`src/rtl/vga_box_renderer.sv`:
```
// vga_box_renderer: pixel-colour stage for a bouncing bordered rectangle.
// Registers an RGB565 colour per pixel with one cycle of latency and moves
// the rectangle by STEP pixels per axis on frame-tick driven updates,
// reflecting off the screen edges and counting wall hits.
module vga_box_renderer #(
    parameter int          H_ACTIVE     = 640,
    parameter int          V_ACTIVE     = 480,
    parameter int          BOX_W        = 32,
    parameter int          BOX_H        = 32,
    parameter int          STEP         = 2,
    parameter int          FRAME_DIV    = 1,
    parameter logic [15:0] BOX_COLOR    = 16'hF800,
    parameter logic [15:0] BORDER_COLOR = 16'hFFFF,
    parameter logic [15:0] BG_COLOR     = 16'h001F
) (
    input  logic       clk25,
    input  logic       reset,
    input  logic [9:0] pix_x,
    input  logic [9:0] pix_y,
    input  logic       pix_active,
    input  logic       frame_tick,
    input  logic       enable,
    output logic [4:0] vga_r,
    output logic [5:0] vga_g,
    output logic [4:0] vga_b,
    output logic       pix_active_q,
    output logic [9:0] box_x,
    output logic [9:0] box_y,
    output logic [7:0] bounce_count
);

    localparam int          DIV_W    = (FRAME_DIV > 1) ? $clog2(FRAME_DIV) : 1;
    localparam logic [DIV_W-1:0] DIV_LAST = DIV_W'(FRAME_DIV - 1);
    localparam logic [9:0]  X_MAX    = 10'(H_ACTIVE - BOX_W);
    localparam logic [9:0]  Y_MAX    = 10'(V_ACTIVE - BOX_H);
    localparam logic [9:0]  X_HOME   = 10'((H_ACTIVE - BOX_W) / 2);
    localparam logic [9:0]  Y_HOME   = 10'((V_ACTIVE - BOX_H) / 2);
    localparam logic [9:0]  STEP_V   = 10'(STEP);
    localparam logic [10:0] BOX_W_M1 = 11'(BOX_W - 1);
    localparam logic [10:0] BOX_H_M1 = 11'(BOX_H - 1);
    localparam logic        DIR_POS  = 1'b0;
    localparam logic        DIR_NEG  = 1'b1;

    // One axis of motion: returns {hit, next_dir, next_pos}. A forward step
    // that would reach or pass the far limit clamps to it; a backward step
    // that would reach or pass zero clamps to zero. Both reverse direction.
    function automatic logic [11:0] axis_step(input logic [9:0] pos,
                                              input logic       dir,
                                              input logic [9:0] lim);
        logic [10:0] fwd;
        logic [11:0] res;
        fwd = {1'b0, pos} + {1'b0, STEP_V};
        if (dir == DIR_POS) begin
            if (fwd >= {1'b0, lim}) begin
                res = {1'b1, DIR_NEG, lim};
            end else begin
                res = {1'b0, DIR_POS, fwd[9:0]};
            end
        end else begin
            if (pos <= STEP_V) begin
                res = {1'b1, DIR_POS, 10'd0};
            end else begin
                res = {1'b0, DIR_NEG, pos - STEP_V};
            end
        end
        return res;
    endfunction

    logic [9:0]       box_x_r, box_y_r;
    logic             dir_x_r, dir_y_r;
    logic [DIV_W-1:0] div_cnt_r;
    logic [7:0]       bounce_r;
    logic [15:0]      colour_r;
    logic             pix_active_q_r;

    logic [DIV_W-1:0] div_cnt_nxt_s;
    logic             update_s;
    logic [11:0]      step_x_s, step_y_s;
    logic [9:0]       box_x_nxt_s, box_y_nxt_s;
    logic             dir_x_nxt_s, dir_y_nxt_s;
    logic [8:0]       bounce_sum_s;
    logic [7:0]       bounce_nxt_s;
    logic [10:0]      px_s, py_s, bx_s, by_s;
    logic             inside_s, edge_s;
    logic [15:0]      colour_nxt_s;

    // Frame divider: counts enabled frame ticks and fires one update per FRAME_DIV.
    always_comb begin
        div_cnt_nxt_s = div_cnt_r;
        update_s      = 1'b0;
        if (frame_tick && enable) begin
            if (div_cnt_r == DIV_LAST) begin
                div_cnt_nxt_s = '0;
                update_s      = 1'b1;
            end else begin
                div_cnt_nxt_s = div_cnt_r + 1'b1;
                update_s      = 1'b0;
            end
        end else begin
            div_cnt_nxt_s = div_cnt_r;
            update_s      = 1'b0;
        end
    end

    // Motion next-state: per-axis step/bounce and saturating wall-hit count.
    always_comb begin
        step_x_s     = axis_step(box_x_r, dir_x_r, X_MAX);
        step_y_s     = axis_step(box_y_r, dir_y_r, Y_MAX);
        box_x_nxt_s  = box_x_r;
        box_y_nxt_s  = box_y_r;
        dir_x_nxt_s  = dir_x_r;
        dir_y_nxt_s  = dir_y_r;
        bounce_sum_s = {1'b0, bounce_r};
        bounce_nxt_s = bounce_r;
        if (update_s) begin
            box_x_nxt_s  = step_x_s[9:0];
            dir_x_nxt_s  = step_x_s[10];
            box_y_nxt_s  = step_y_s[9:0];
            dir_y_nxt_s  = step_y_s[10];
            bounce_sum_s = {1'b0, bounce_r} + {8'd0, step_x_s[11]} + {8'd0, step_y_s[11]};
            if (bounce_sum_s > 9'd255) begin
                bounce_nxt_s = 8'd255;
            end else begin
                bounce_nxt_s = bounce_sum_s[7:0];
            end
        end else begin
            bounce_nxt_s = bounce_r;
        end
    end

    // Render select: hit-test the pixel against the current (pre-update) box.
    always_comb begin
        px_s     = {1'b0, pix_x};
        py_s     = {1'b0, pix_y};
        bx_s     = {1'b0, box_x_r};
        by_s     = {1'b0, box_y_r};
        inside_s = (px_s >= bx_s) && (px_s <= bx_s + BOX_W_M1) &&
                   (py_s >= by_s) && (py_s <= by_s + BOX_H_M1);
        edge_s   = inside_s && ((px_s == bx_s) || (px_s == bx_s + BOX_W_M1) ||
                                (py_s == by_s) || (py_s == by_s + BOX_H_M1));
        if (!pix_active) begin
            colour_nxt_s = 16'h0000;
        end else if (edge_s) begin
            colour_nxt_s = BORDER_COLOR;
        end else if (inside_s) begin
            colour_nxt_s = BOX_COLOR;
        end else begin
            colour_nxt_s = BG_COLOR;
        end
    end

    // State register: motion state, divider, hit count and the colour pipeline.
    always_ff @(posedge clk25 or posedge reset) begin
        if (reset) begin
            box_x_r        <= X_HOME;
            box_y_r        <= Y_HOME;
            dir_x_r        <= DIR_POS;
            dir_y_r        <= DIR_POS;
            div_cnt_r      <= '0;
            bounce_r       <= 8'd0;
            colour_r       <= 16'h0000;
            pix_active_q_r <= 1'b0;
        end else begin
            box_x_r        <= box_x_nxt_s;
            box_y_r        <= box_y_nxt_s;
            dir_x_r        <= dir_x_nxt_s;
            dir_y_r        <= dir_y_nxt_s;
            div_cnt_r      <= div_cnt_nxt_s;
            bounce_r       <= bounce_nxt_s;
            colour_r       <= colour_nxt_s;
            pix_active_q_r <= pix_active;
        end
    end

    assign vga_r        = colour_r[15:11];
    assign vga_g        = colour_r[10:5];
    assign vga_b        = colour_r[4:0];
    assign pix_active_q = pix_active_q_r;
    assign box_x        = box_x_r;
    assign box_y        = box_y_r;
    assign bounce_count = bounce_r;

endmodule

```
`config.mk`:
```
export PLATFORM = asap7
export DESIGN_NAME = vga_box_renderer
export DESIGN_NICKNAME = d
export VERILOG_FILES = /design/src/rtl/vga_box_renderer.sv
export SDC_FILE = /design/constraint.sdc
export NUM_CORES = 1
export LEC_CHECK = 0
export BUFFER_PORTS_ARGS = -buffer_cell BUFx2_ASAP7_75t_R
export CAP_MARGIN = 0
export CORE_MARGIN = 1
export CORE_UTILIZATION = 35
export CORNER = BC
export DETAILED_ROUTE_END_ITERATION = 7
export PLACE_DENSITY_LB_ADDON = 0.05
export REMOVE_ABC_BUFFERS = 1
export SLEW_MARGIN = 20
export SYNTH_ARGS = -nofsm -noshare
export SYNTH_HDL_FRONTEND = slang
export SYNTH_SLANG_ARGS = --single-unit
```
`constraint.sdc`:
```
# times in ps, capacitances in fF
create_clock -name clk25 -period 495 [get_ports clk25]
set_input_delay 0 -clock clk25 [delete_from_list [all_inputs] [get_ports clk25]]
set_output_delay 0 -clock clk25 [all_outputs]
set_load 0.5 [all_outputs]
```
==> metrics.txt, run 1 <==
post_cts resized 0; Final WS setup about 87 ps; Synth Flop Type DFFASRHQNx1; syn avg cell area approximately 0.12 um^2; Setup Viol. Count Final 0; Starting Density between 30 and 40%; drt wl/cell 2.210 um; worst r2r src box_y[3]; worst path required time around 520 ps; GPL Wtd Cong ~0.55; Worst path max stage delay between 60 and 70 ps; CP arrival ~440 ps; nature of the critical path endpoint flip-flop; Worst Setup Start Kind flip-flop; crit-path leading delay family simple AND/OR/NAND/NOR gates; Worst Reg-to-Reg Cells 13; Non-Filler Instances 634; Clk network pwr share a little under an eighth; Port Buffers between 60 and 70; P_int 0.0003742 W; Crit path top cell by count OR2x2; worst-margin pin slew between 100 and 150 ps; GR Util All Layers under 10%; postcts setup bufs 0; area leader, netlist DFFASRHQNx1; vias in the first global route approximately 4000; P&R area growth vs syn 12.76%; DR vias/cell 7.426; DP HPWL between 1 and 1.5 mm; Final Skew roughly 2.6 ps; ANT nets after route 0; Max Cap Viol 0; Antenna Cells 0; share of cells above drive strength 1 a little over a third; initial drt markers about 150; Yosys top cell area share around 22%; clk slew on worst S/H paths around 17 ps; slowest CP cell DFFASRHQNx1; FILL cells roughly 840; Setup WS pre-CTS 89.60 ps; Netlist Area Pre-Place between 50 and 60 um^2; yosys warns 1; Worst Path Buf+Inv 1; total power divided by cell area 10660 nW/um^2; hold_sp enable; distinct cell type count after synthesis 42; Mapped Cells roughly 470; Pins Over Slew Limit 0; H-tree depth 2; FF/Latch Area approximately 12 um^2; Multi-input gate area about 36 um^2; Tcrit/Tclk final between 80% and 90%; static leakage roughly 35 nW; switching part of the total 43.49%; NumNets Final between 500 and 600; status finished clean; Core Rows 46; CTS sink cnt 32; largest net degree at the start of global routing 33; drt pass-1 iters 4; cts bufs inserted 5; hold path depth 4; final hold violation count 0; Die Y between 10 and 15 um; post-route minimum period between 400 and 500 ps; Reg power frac 26.7%; Placed Cells between 600 and 700; setup TNS 0 ps; Overflow after GRT 0; Hold WC Path Type primary input to flip-flop; I/O pin cnt 70; crit path kind flip-flop to flip-flop; routed vias ~4700; CTS Root Cell BUFx4; die span in x roughly 15 um; slew margin rel. 54.21%; Core Area approximately 150 um^2; cts-stage hold buffer count 12; DRC 0; crit-path max FO 12; #FFs+latches synth 32; DIE AREA 211.6 um^2; fin util 40.09%; combinational cell fraction of total power between 60 and 70%; clock tree buffer depth 2; synth top area cells DFFASRHQNx1, BUFx2, AO21x1, XNOR2x2, INVx1; CTS tree done; WHS Endpoint box_x[4]; FMAX around 2.4 GHz; Async SR Flop Fraction 100.0%; worst vdd ir about 0.0018 V; register area share after synthesis between 20% and 30%; R2R Path End bounce_count[3]; crit path cell chain OR3x1 > OR2x2 > OA21x2 > OA211x2 > NOR2x1 > FAx1 > OR3x1 > OR2x2 > OR3x1 > OR2x2 > INVx1 > AND3x1 > OR2x2; R2R Setup Slk just under 90 ps; NetSw 0.0002880 W; clock latency on the worst-skew pair about 42 ps; Post-Route WL around 1.4 mm; first-pass GRT wire length 2.156 mm; RSZ-0062 raised after global routing false
==> synthesized netlist by cell type, types with 3 or more instances <==
library cell	n
AND3x1	22
AO21x1	40
AOI22x1	3
AO31x2	3
OR4x1	11
OAI21x1	17
AOI21x1	3
XNOR2x2	15
XOR2x2	12
AO221x1	11
AO32x1	19
NAND2x1	19
AO22x1	12
AND5x1	6
OA211x2	13
OR3x1	26
DFFASRHQNx1	32
NOR2x1	24
AOI211x1	5
BUFx2	54
INVx1	52
OA21x2	17
AND2x2	11
AND4x1	8
OR2x2	15
==> cells by family after synthesis <==
family	count (synthesis)	synth area share, %
flip-flops	32	22.02
adder cells (fa/ha/maj)	3	0.8470
AND/OR/NAND/NOR	148	24.93
AO/OA/AOI/OAI	149	31.68
other	2	0.1588
buffers and inverters	111	12.18
XOR/XNOR	28	8.179
==> cells in the final DEF (no fill, tap or decap), types with 3 or more instances in the layout <==
cell	n
AO32x1	19
AOI21x1	3
AOI211x1	5
AO221x1	11
AO31x2	3
AND2x2	11
NAND2x1	19
AND4x1	8
OAI21x1	17
BUFx2	80
OA21x2	17
AND3x1	22
DFFASRHQNx1	32
OR3x1	26
AOI22x1	3
BUFx3	7
XOR2x2	12
AND5x1	6
OR4x1	11
OR2x2	15
AO22x1	12
XNOR2x2	15
AO21x1	40
TIEHIx1	32
OA211x2	13
BUFx4	5
NOR2x1	24
INVx1	52
==> worst max-delay path by stage <==
| stage | slack (ps) | depth (start not counted) | to | startpoint |
|---|---|---|---|---|
| floorplan | 101 | 14 | bounce_count[3] | box_y[2] |
| global placement | 95 | 13 | bounce_count[3] | box_y[3] |
| detailed placement | 90 | 13 | bounce_count[3] | box_y[3] |
| CTS | 88 | 13 | bounce_count[3] | box_y[3] |
| global route | 73 | 13 | bounce_count[3] | box_y[3] |
| finish | 87 | 13 | bounce_count[3] | box_y[3] |
==> worst min-delay path: cells and delay by family <==
kind | cells | cell delay [ps]
buf+inv | 3 | 41
compound gates | 1 | 19
==> metal layers <==
layer	vias to the layer above	track usage (%)	wire length, um
M1	1775	-	-
M2	2634	20.54	612
M3	261	14.80	638
M4	38	1.953	117
M5	0	1.527	33
M6	0	0	0
M7	-	0	0
==> final cells by class <==
type	count	share of cell area, %
sequential	32	19.53
clock buffer	7	1.315
tap	92	4.319
timing repair buffer	86	10.26
clock inverter	1	0.1174
multi-input combinational	328	58.22
inverter	54	3.850
tie	34	2.394
==> power groups by stage <==
stage,Sequential [W],Clock (W),Combinational [W]
after global placement,0.000178,0,0.000404
final,0.000177,0.0000783,0.000407
after global routing,0.000180,0.0000834,0.000427
after floorplan,0.000197,0,0.000290
after detailed placement,0.000179,0,0.000404
after CTS,0.000176,0.0000807,0.000408
==> sequential cells by signal, summed over array words and instances, names as in the netlist <==
register,cells
pix_active_q,1
box_y,9
dir_y_r,1
colour_r,3
dir_x_r,1
box_x,9
bounce_count,8
==> metrics by stage <==
| stage | cell area (um^2) | total power, W | hold WS [ps] |
|---|---|---|---|
| finish | 62.11 | 0.0006622 | 6.002 |
| global route | 62.11 | 0.0006902 | 5.638 |
| CTS | 62.11 | 0.0006656 | 4.091 |
| detailed placement | 60.35 | 0.0005829 | 4.301 |
| global placement | 60.35 | 0.0005829 | 3.740 |
| floorplan | 52.17 | 0.0004864 | -9.972 |
No activity file was read; power rests on OpenSTA's default activity.
==> run 2, diff against run 1 <==
==> constraint.sdc (replaced) <==
# times in ps, capacitances in fF
create_clock -name clk25 -period 339 [get_ports clk25]
set_input_delay 0 -clock clk25 [delete_from_list [all_inputs] [get_ports clk25]]
set_output_delay 0 -clock clk25 [all_outputs]
set_load 0.5 [all_outputs]
==> run 2 against run 1 <==
  * Fmax grew 26%
  * Design area grew 4.0%
  * Critical endpoint unchanged
  * Sequential power grew 21%
  * Final cell count grew 4.3%
  * Largest cell class unchanged
  * Critical path depth grew 1
  * Clock-buffer cell count is the same
  * Via count grew 1.6%
  * Largest power group unchanged
  * Register-to-register slack lost 73 ps
  * Die area is the same
==> metrics.txt, run 2 (synthesis results as in run 1) <==
clock latency on the worst-skew pair roughly 42 ps; total power divided by cell area 15320 nW/um^2; ANT nets after route 0; Crit path top cell by count OR2x2; first-pass GRT wire length 2.253 mm; H-tree depth 2; Pins Over Slew Limit 0; NumNets Final 594; initial drt markers 125; Worst path max stage delay approximately 43 ps; cell area after layout approximately 65 um^2; Port Buffers 67; most frequent cells in the layout BUFx2, INVx1, AO21x1; drt pass-1 iters 4; Tcrit/Tclk final 95.95%; Setup WS pre-CTS roughly 0.83 ps; CP arrival approximately 350 ps; P&R area growth vs syn 17.31%; Post-Route WL 1.444 mm; Setup Viol. Count Final 0; CTS Root Cell BUFx4; clk slew on worst S/H paths approximately 17 ps; routed vias 4785; worst path required time 368 ps; fin util about two fifths; GR Util All Layers between 8 and 9%; Setup crit start box_y[1]; Fin Hold WS 3.631 ps; crit path kind flip-flop to flip-flop; RSZ-0062 raised after global routing false; GPL Wtd Cong approximately 0.55; FILL cells around 890; Core Area 154.9 um^2; cts bufs inserted 5; post-route minimum period 325.3 ps; slowest CP cell DFFASRHQNx1; DR vias/cell between 7 and 8; final hold violation count 0; die span in x between 10 and 15 um; I/O pin cnt 70; postcts setup bufs 0; Hold WC Path Type primary input to async pin; Worst Path Buf+Inv 1; Worst Setup Start Kind flip-flop; static leakage between 30 and 40 nW; FMAX around 3.1 GHz; Placed Area roughly 63 um^2; most common cell after layout, fill and taps aside BUFx2; DRC 0; DP HPWL between 1 and 1.5 mm; slew margin rel. 52.01%; Core Rows 46; DIE AREA ~210 um^2; drt wl/cell 2.185 um; Final WS setup between 10 and 15 ps; status finished clean; worst vdd ir about 0.0033 V; Final Skew between 2 and 3 ps; Max Cap Viol 0; CTS sink cnt 32; CTS tree done; crit-path leading delay family simple AND/OR/NAND/NOR gates; Antenna Cells 0; Die Y about 15 um; clock tree buffer depth 2; crit-path max FO 6; Overflow after GRT 0; vias in the first global route roughly 4400; Starting Density ~36%; crit path cell chain OR3x1 > OR2x2 > OAI21x1 > OAI21x1 > OA211x2 > NOR2x1 > FAx1 > OR3x1 > OR2x2 > OR3x1 > OR2x2 > INVx2 > AND3x4 > OR2x2; worst r2r src box_y[1]; share of cells above drive strength 1 38.14%; worst-margin pin slew 153.6 ps; nature of the critical path endpoint flip-flop; largest net degree at the start of global routing 22
[run 2: cell count changes in the layout (fill, tap and decap cells not counted)]
cell    delta
INVx1      -1
AND3x1     -1
BUFx2      -1
AND3x4     +1
INVx2      +1
BUFx3     +28
[run 2: what timing repair did]
| item | in CTS | in global routing |
|---|---|---|
| resized for setup | 1 | 2 |
| endpoints found under the hold margin | 24 | 0 |
| pin swaps | 0 | 4 |
| hold buffers | 11 | 0 |
| setup endpoints to repair | 1 | 6 |
[run 2: per-layer routing]
metal  up-vias  global-route usage, %  wire (um)  part of all wire (%)
M1        1828                      -          -                     -
M2        2666                  20.95        629                    44
M3         252                  15.90        669                    46
M4          39                  1.897        109                   7.5
M5           0                  1.644         35                   2.4
M6           0                      0          0                     0
M7           -                      0          0                     0
[run 2: worst paths after layout]
path / endpoint / depth (start not counted) / slack, ps
setup / recovery: bounce_count[3] / 14 / 14
hold / removal: box_y[8] / 3 / 4
setup reg to reg: bounce_count[3] / 14 / 14
hold reg to reg: bounce_count[0] / 2 / 51
max in group asynchronous: box_x[3] / 4 / 267
min in group clk25: colour_r[10] / 5 / 5
[run 2: metrics by stage]
stage / power, W / instances / setup TNS [ps]
6_report: 0.0009897 / 661 / 0
5_1_grt: 0.001032 / 661 / 0
4_1_cts: 0.0009923 / 661 / 0
3_5_place_dp: 0.0008763 / 642 / 0
3_3_place_gp: 0.0008764 / 642 / 0
2_1_floorplan: 0.0007103 / 448 / -357.1
[run 2: area by class of cell]
class | instances | area [um^2] | area share (%)
inverter | 54 | 2.406 | 3.723
clock buffer | 7 | 0.8165 | 1.264
sequential | 32 | 12.13 | 18.77
timing repair buffer | 113 | 8.748 | 13.54
multi-input combinational | 328 | 36.28 | 56.14
tap | 92 | 2.683 | 4.152
tie | 34 | 1.487 | 2.301
clock inverter | 1 | 0.07290 | 0.1128
[run 2: report_power, final]
group / internal [W] / switching (W) / total [W]
Combinational: 0.000324 / 0.000338 / 0.000662
Sequential: 0.000180 / 0.0000338 / 0.000214
Clock: 0.0000603 / 0.0000527 / 0.000113
Total: 0.000565 / 0.000425 / 0.000990
[run 2: worst register-to-register path, stage delays in order, from the launching register on]
cell and delay [ps]:
DFFASRHQNx1 43, OR3x1 27, OR2x2 23, OAI21x1 12, OAI21x1 12, OA211x2 26
NOR2x1 13, FAx1 20, OR3x1 26, OR2x2 19, OR3x1 23, OR2x2 21
INVx2 9, AND3x4 23, OR2x2 16
==> run 3, diff against run 2 <==
==> constraint.sdc (replaced) <==
# times in ps, capacitances in fF
create_clock -name clk25 -period 339 [get_ports clk25]
set_input_delay 16.95 -clock clk25 [delete_from_list [all_inputs] [get_ports clk25]]
set_output_delay 16.95 -clock clk25 [all_outputs]
set_load 0.5 [all_outputs]
==> run 3 against run 2 <==
  * Routed wire length fell by 2.8%
  * Register-to-register slack about the same
  * Clock skew fell by 0.96 ps
  * Design area shrank 0.90%
  * Worst setup slack lost 0.61 ps
  * Clock-buffer cell count unchanged
  * First-iteration DRC count increased by 16%
  * Fmax fell by 0.19%
  * Critical path depth did not move
  * Critical endpoint unchanged
  * Largest power group unchanged
==> metrics.txt, run 3 (synthesis results as in run 1) <==
Starting Density between 30 and 40%; first-pass GRT wire length 2.156 mm; Worst Reg-to-Reg Cells 14; Multi-input gate area 36.28 um^2; clock tree buffer depth 2; worst vdd ir between 0.002 and 0.003 V; worst r2r src box_y[1]; hold path depth 3; Pins Over Slew Limit 0; GPL Wtd Cong ~0.54; worst path required time between 300 and 400 ps; share of cells above drive strength 1 between 30% and 40%; cts bufs inserted 5; post-route minimum period ~330 ps; slew margin rel. approximately 57%; most common cell after layout, fill and taps aside BUFx2; FF/Latch Area 12.13 um^2; fin util 41.33%; Core Area 154.9 um^2; Die Y around 15 um; drt pass-1 iters 4; Final WS setup around 13 ps; ANT nets after route 0; drt wl/cell 2.149 um; R2R Setup Slk roughly 13 ps; H-tree depth 2; Tcrit/Tclk final between 90% and 100%; DP HPWL 1.096 mm; DRC 0; crit path kind flip-flop to flip-flop; Overflow after GRT 0; I/O pin cnt 70; Fin Hold WS around 3 ps; FILL cells between 800 and 900; NumNets Final around 590; CTS sink cnt 32; vias in the first global route approximately 4300; cell area after layout about 64 um^2; hold_sp pix_active; Hold WC Path Type primary input to flip-flop; CTS Root Cell BUFx4; Antenna Cells 0; static leakage ~38 nW; status finished clean; WHS Endpoint pix_active_q; CTS tree done; RSZ-0062 raised after global routing false; P&R area growth vs syn 16.25%; clk slew on worst S/H paths 16 ps; Worst Setup Start Kind flip-flop; crit-path max FO 6; Setup Viol. Count Final 0; nature of the critical path endpoint flip-flop; DR vias/cell between 7 and 8; DIE AREA around 210 um^2; routed vias roughly 4700; CP arrival 355 ps; initial drt markers 145; Max Cap Viol 0; worst-margin pin slew roughly 140 ps; FMAX between 3 and 4 GHz; Setup WS pre-CTS ~2.3 ps; Post-Route WL 1.403 mm; most frequent cells in the layout BUFx2, INVx1, AO21x1; GR Util All Layers under 10%; Core Rows between 40 and 50; clock latency on the worst-skew pair between 40 and 50 ps; R2R Path End bounce_count[3]; total power divided by cell area between 15000 and 20000 nW/um^2; final hold violation count 0; Port Buffers 67; Placed Area between 60 and 70 um^2; die span in x between 10 and 15 um; Final Skew roughly 1.9 ps; largest net degree at the start of global routing 22
## run 3: cell count changes in the layout (fill, tap and decap cells not counted)
cell,previous run,this run
BUFx2,79,70
BUFx3,35,36
INVx1,51,52
INVx2,3,2
## run 3: how the worst max path moves through the flow
| stage | startpoint | end | slack [ps] | cells past startpoint |
|---|---|---|---|---|
| 2_1_floorplan | box_y[2] | bounce_count[3] | -55 | 14 |
| 3_3_place_gp | box_y[3] | bounce_count[3] | 4 | 14 |
| 3_5_place_dp | box_y[3] | bounce_count[3] | 2 | 14 |
| 4_1_cts | box_y[3] | bounce_count[3] | 0.4 | 14 |
| 5_1_grt | box_x[3] | bounce_count[3] | 2 | 14 |
| 6_report | box_y[1] | bounce_count[3] | 13 | 14 |
## run 3: cell type report
cell class | count | area share, %
Timing Repair Buffer | 105 | 12.77
Tie cell | 34 | 2.322
Tap cell | 92 | 4.189
Sequential cell | 32 | 18.94
Clock buffer | 7 | 1.275
Multi-Input combinational cell | 328 | 56.65
Clock inverter | 1 | 0.1138
Inverter | 54 | 3.734
## run 3: power by group
group          switching (W)  internal, W
registers          0.0000335     0.000181
clock network      0.0000509    0.0000603
logic               0.000339     0.000326
## run 3: through the flow
step / total power [W] / std cells / TNS, ps
floorplan: 0.0007103 / 448 / -357.1
finish: 0.0009901 / 653 / 0
global placement: 0.0008766 / 642 / 0
global route: 0.001028 / 653 / 0
detailed placement: 0.0008758 / 642 / 0
CTS: 0.0009881 / 652 / 0
## run 3: metal layers
| metal | GRT usage (%) | wire, um | up-vias | part of all wire [%] |
|---|---|---|---|---|
| M1 | - | - | 1813 | - |
| M2 | 19.78 | 594 | 2592 | 42 |
| M3 | 15.02 | 644 | 284 | 46 |
| M4 | 2.028 | 126 | 41 | 9.0 |
| M5 | 1.625 | 38 | 0 | 2.7 |
| M6 | 0 | 0 | 0 | 0 |
| M7 | 0 | 0 | - | 0 |
## run 3: what timing repair did
action | 4_1_cts | 5_1_grt
setup buffers | 0 | 1
endpoints found under the hold margin | 2 | 0
endpoints found under the setup margin | 0 | 6
gates resized for setup | 0 | 2
hold buffers | 2 | 0
## run 3: worst max-delay path, stage by stage, from the launching register on
cell         delay (ps)
DFFASRHQNx1          44
OR3x1                26
OR2x2                23
OAI21x1              12
OAI21x1              11
OA211x2              26
NOR2x1               13
FAx1                 20
OR3x1                26
OR2x2                18
OR3x1                22
OR2x2                19
INVx1                12
AND3x4               24
OR2x2                16
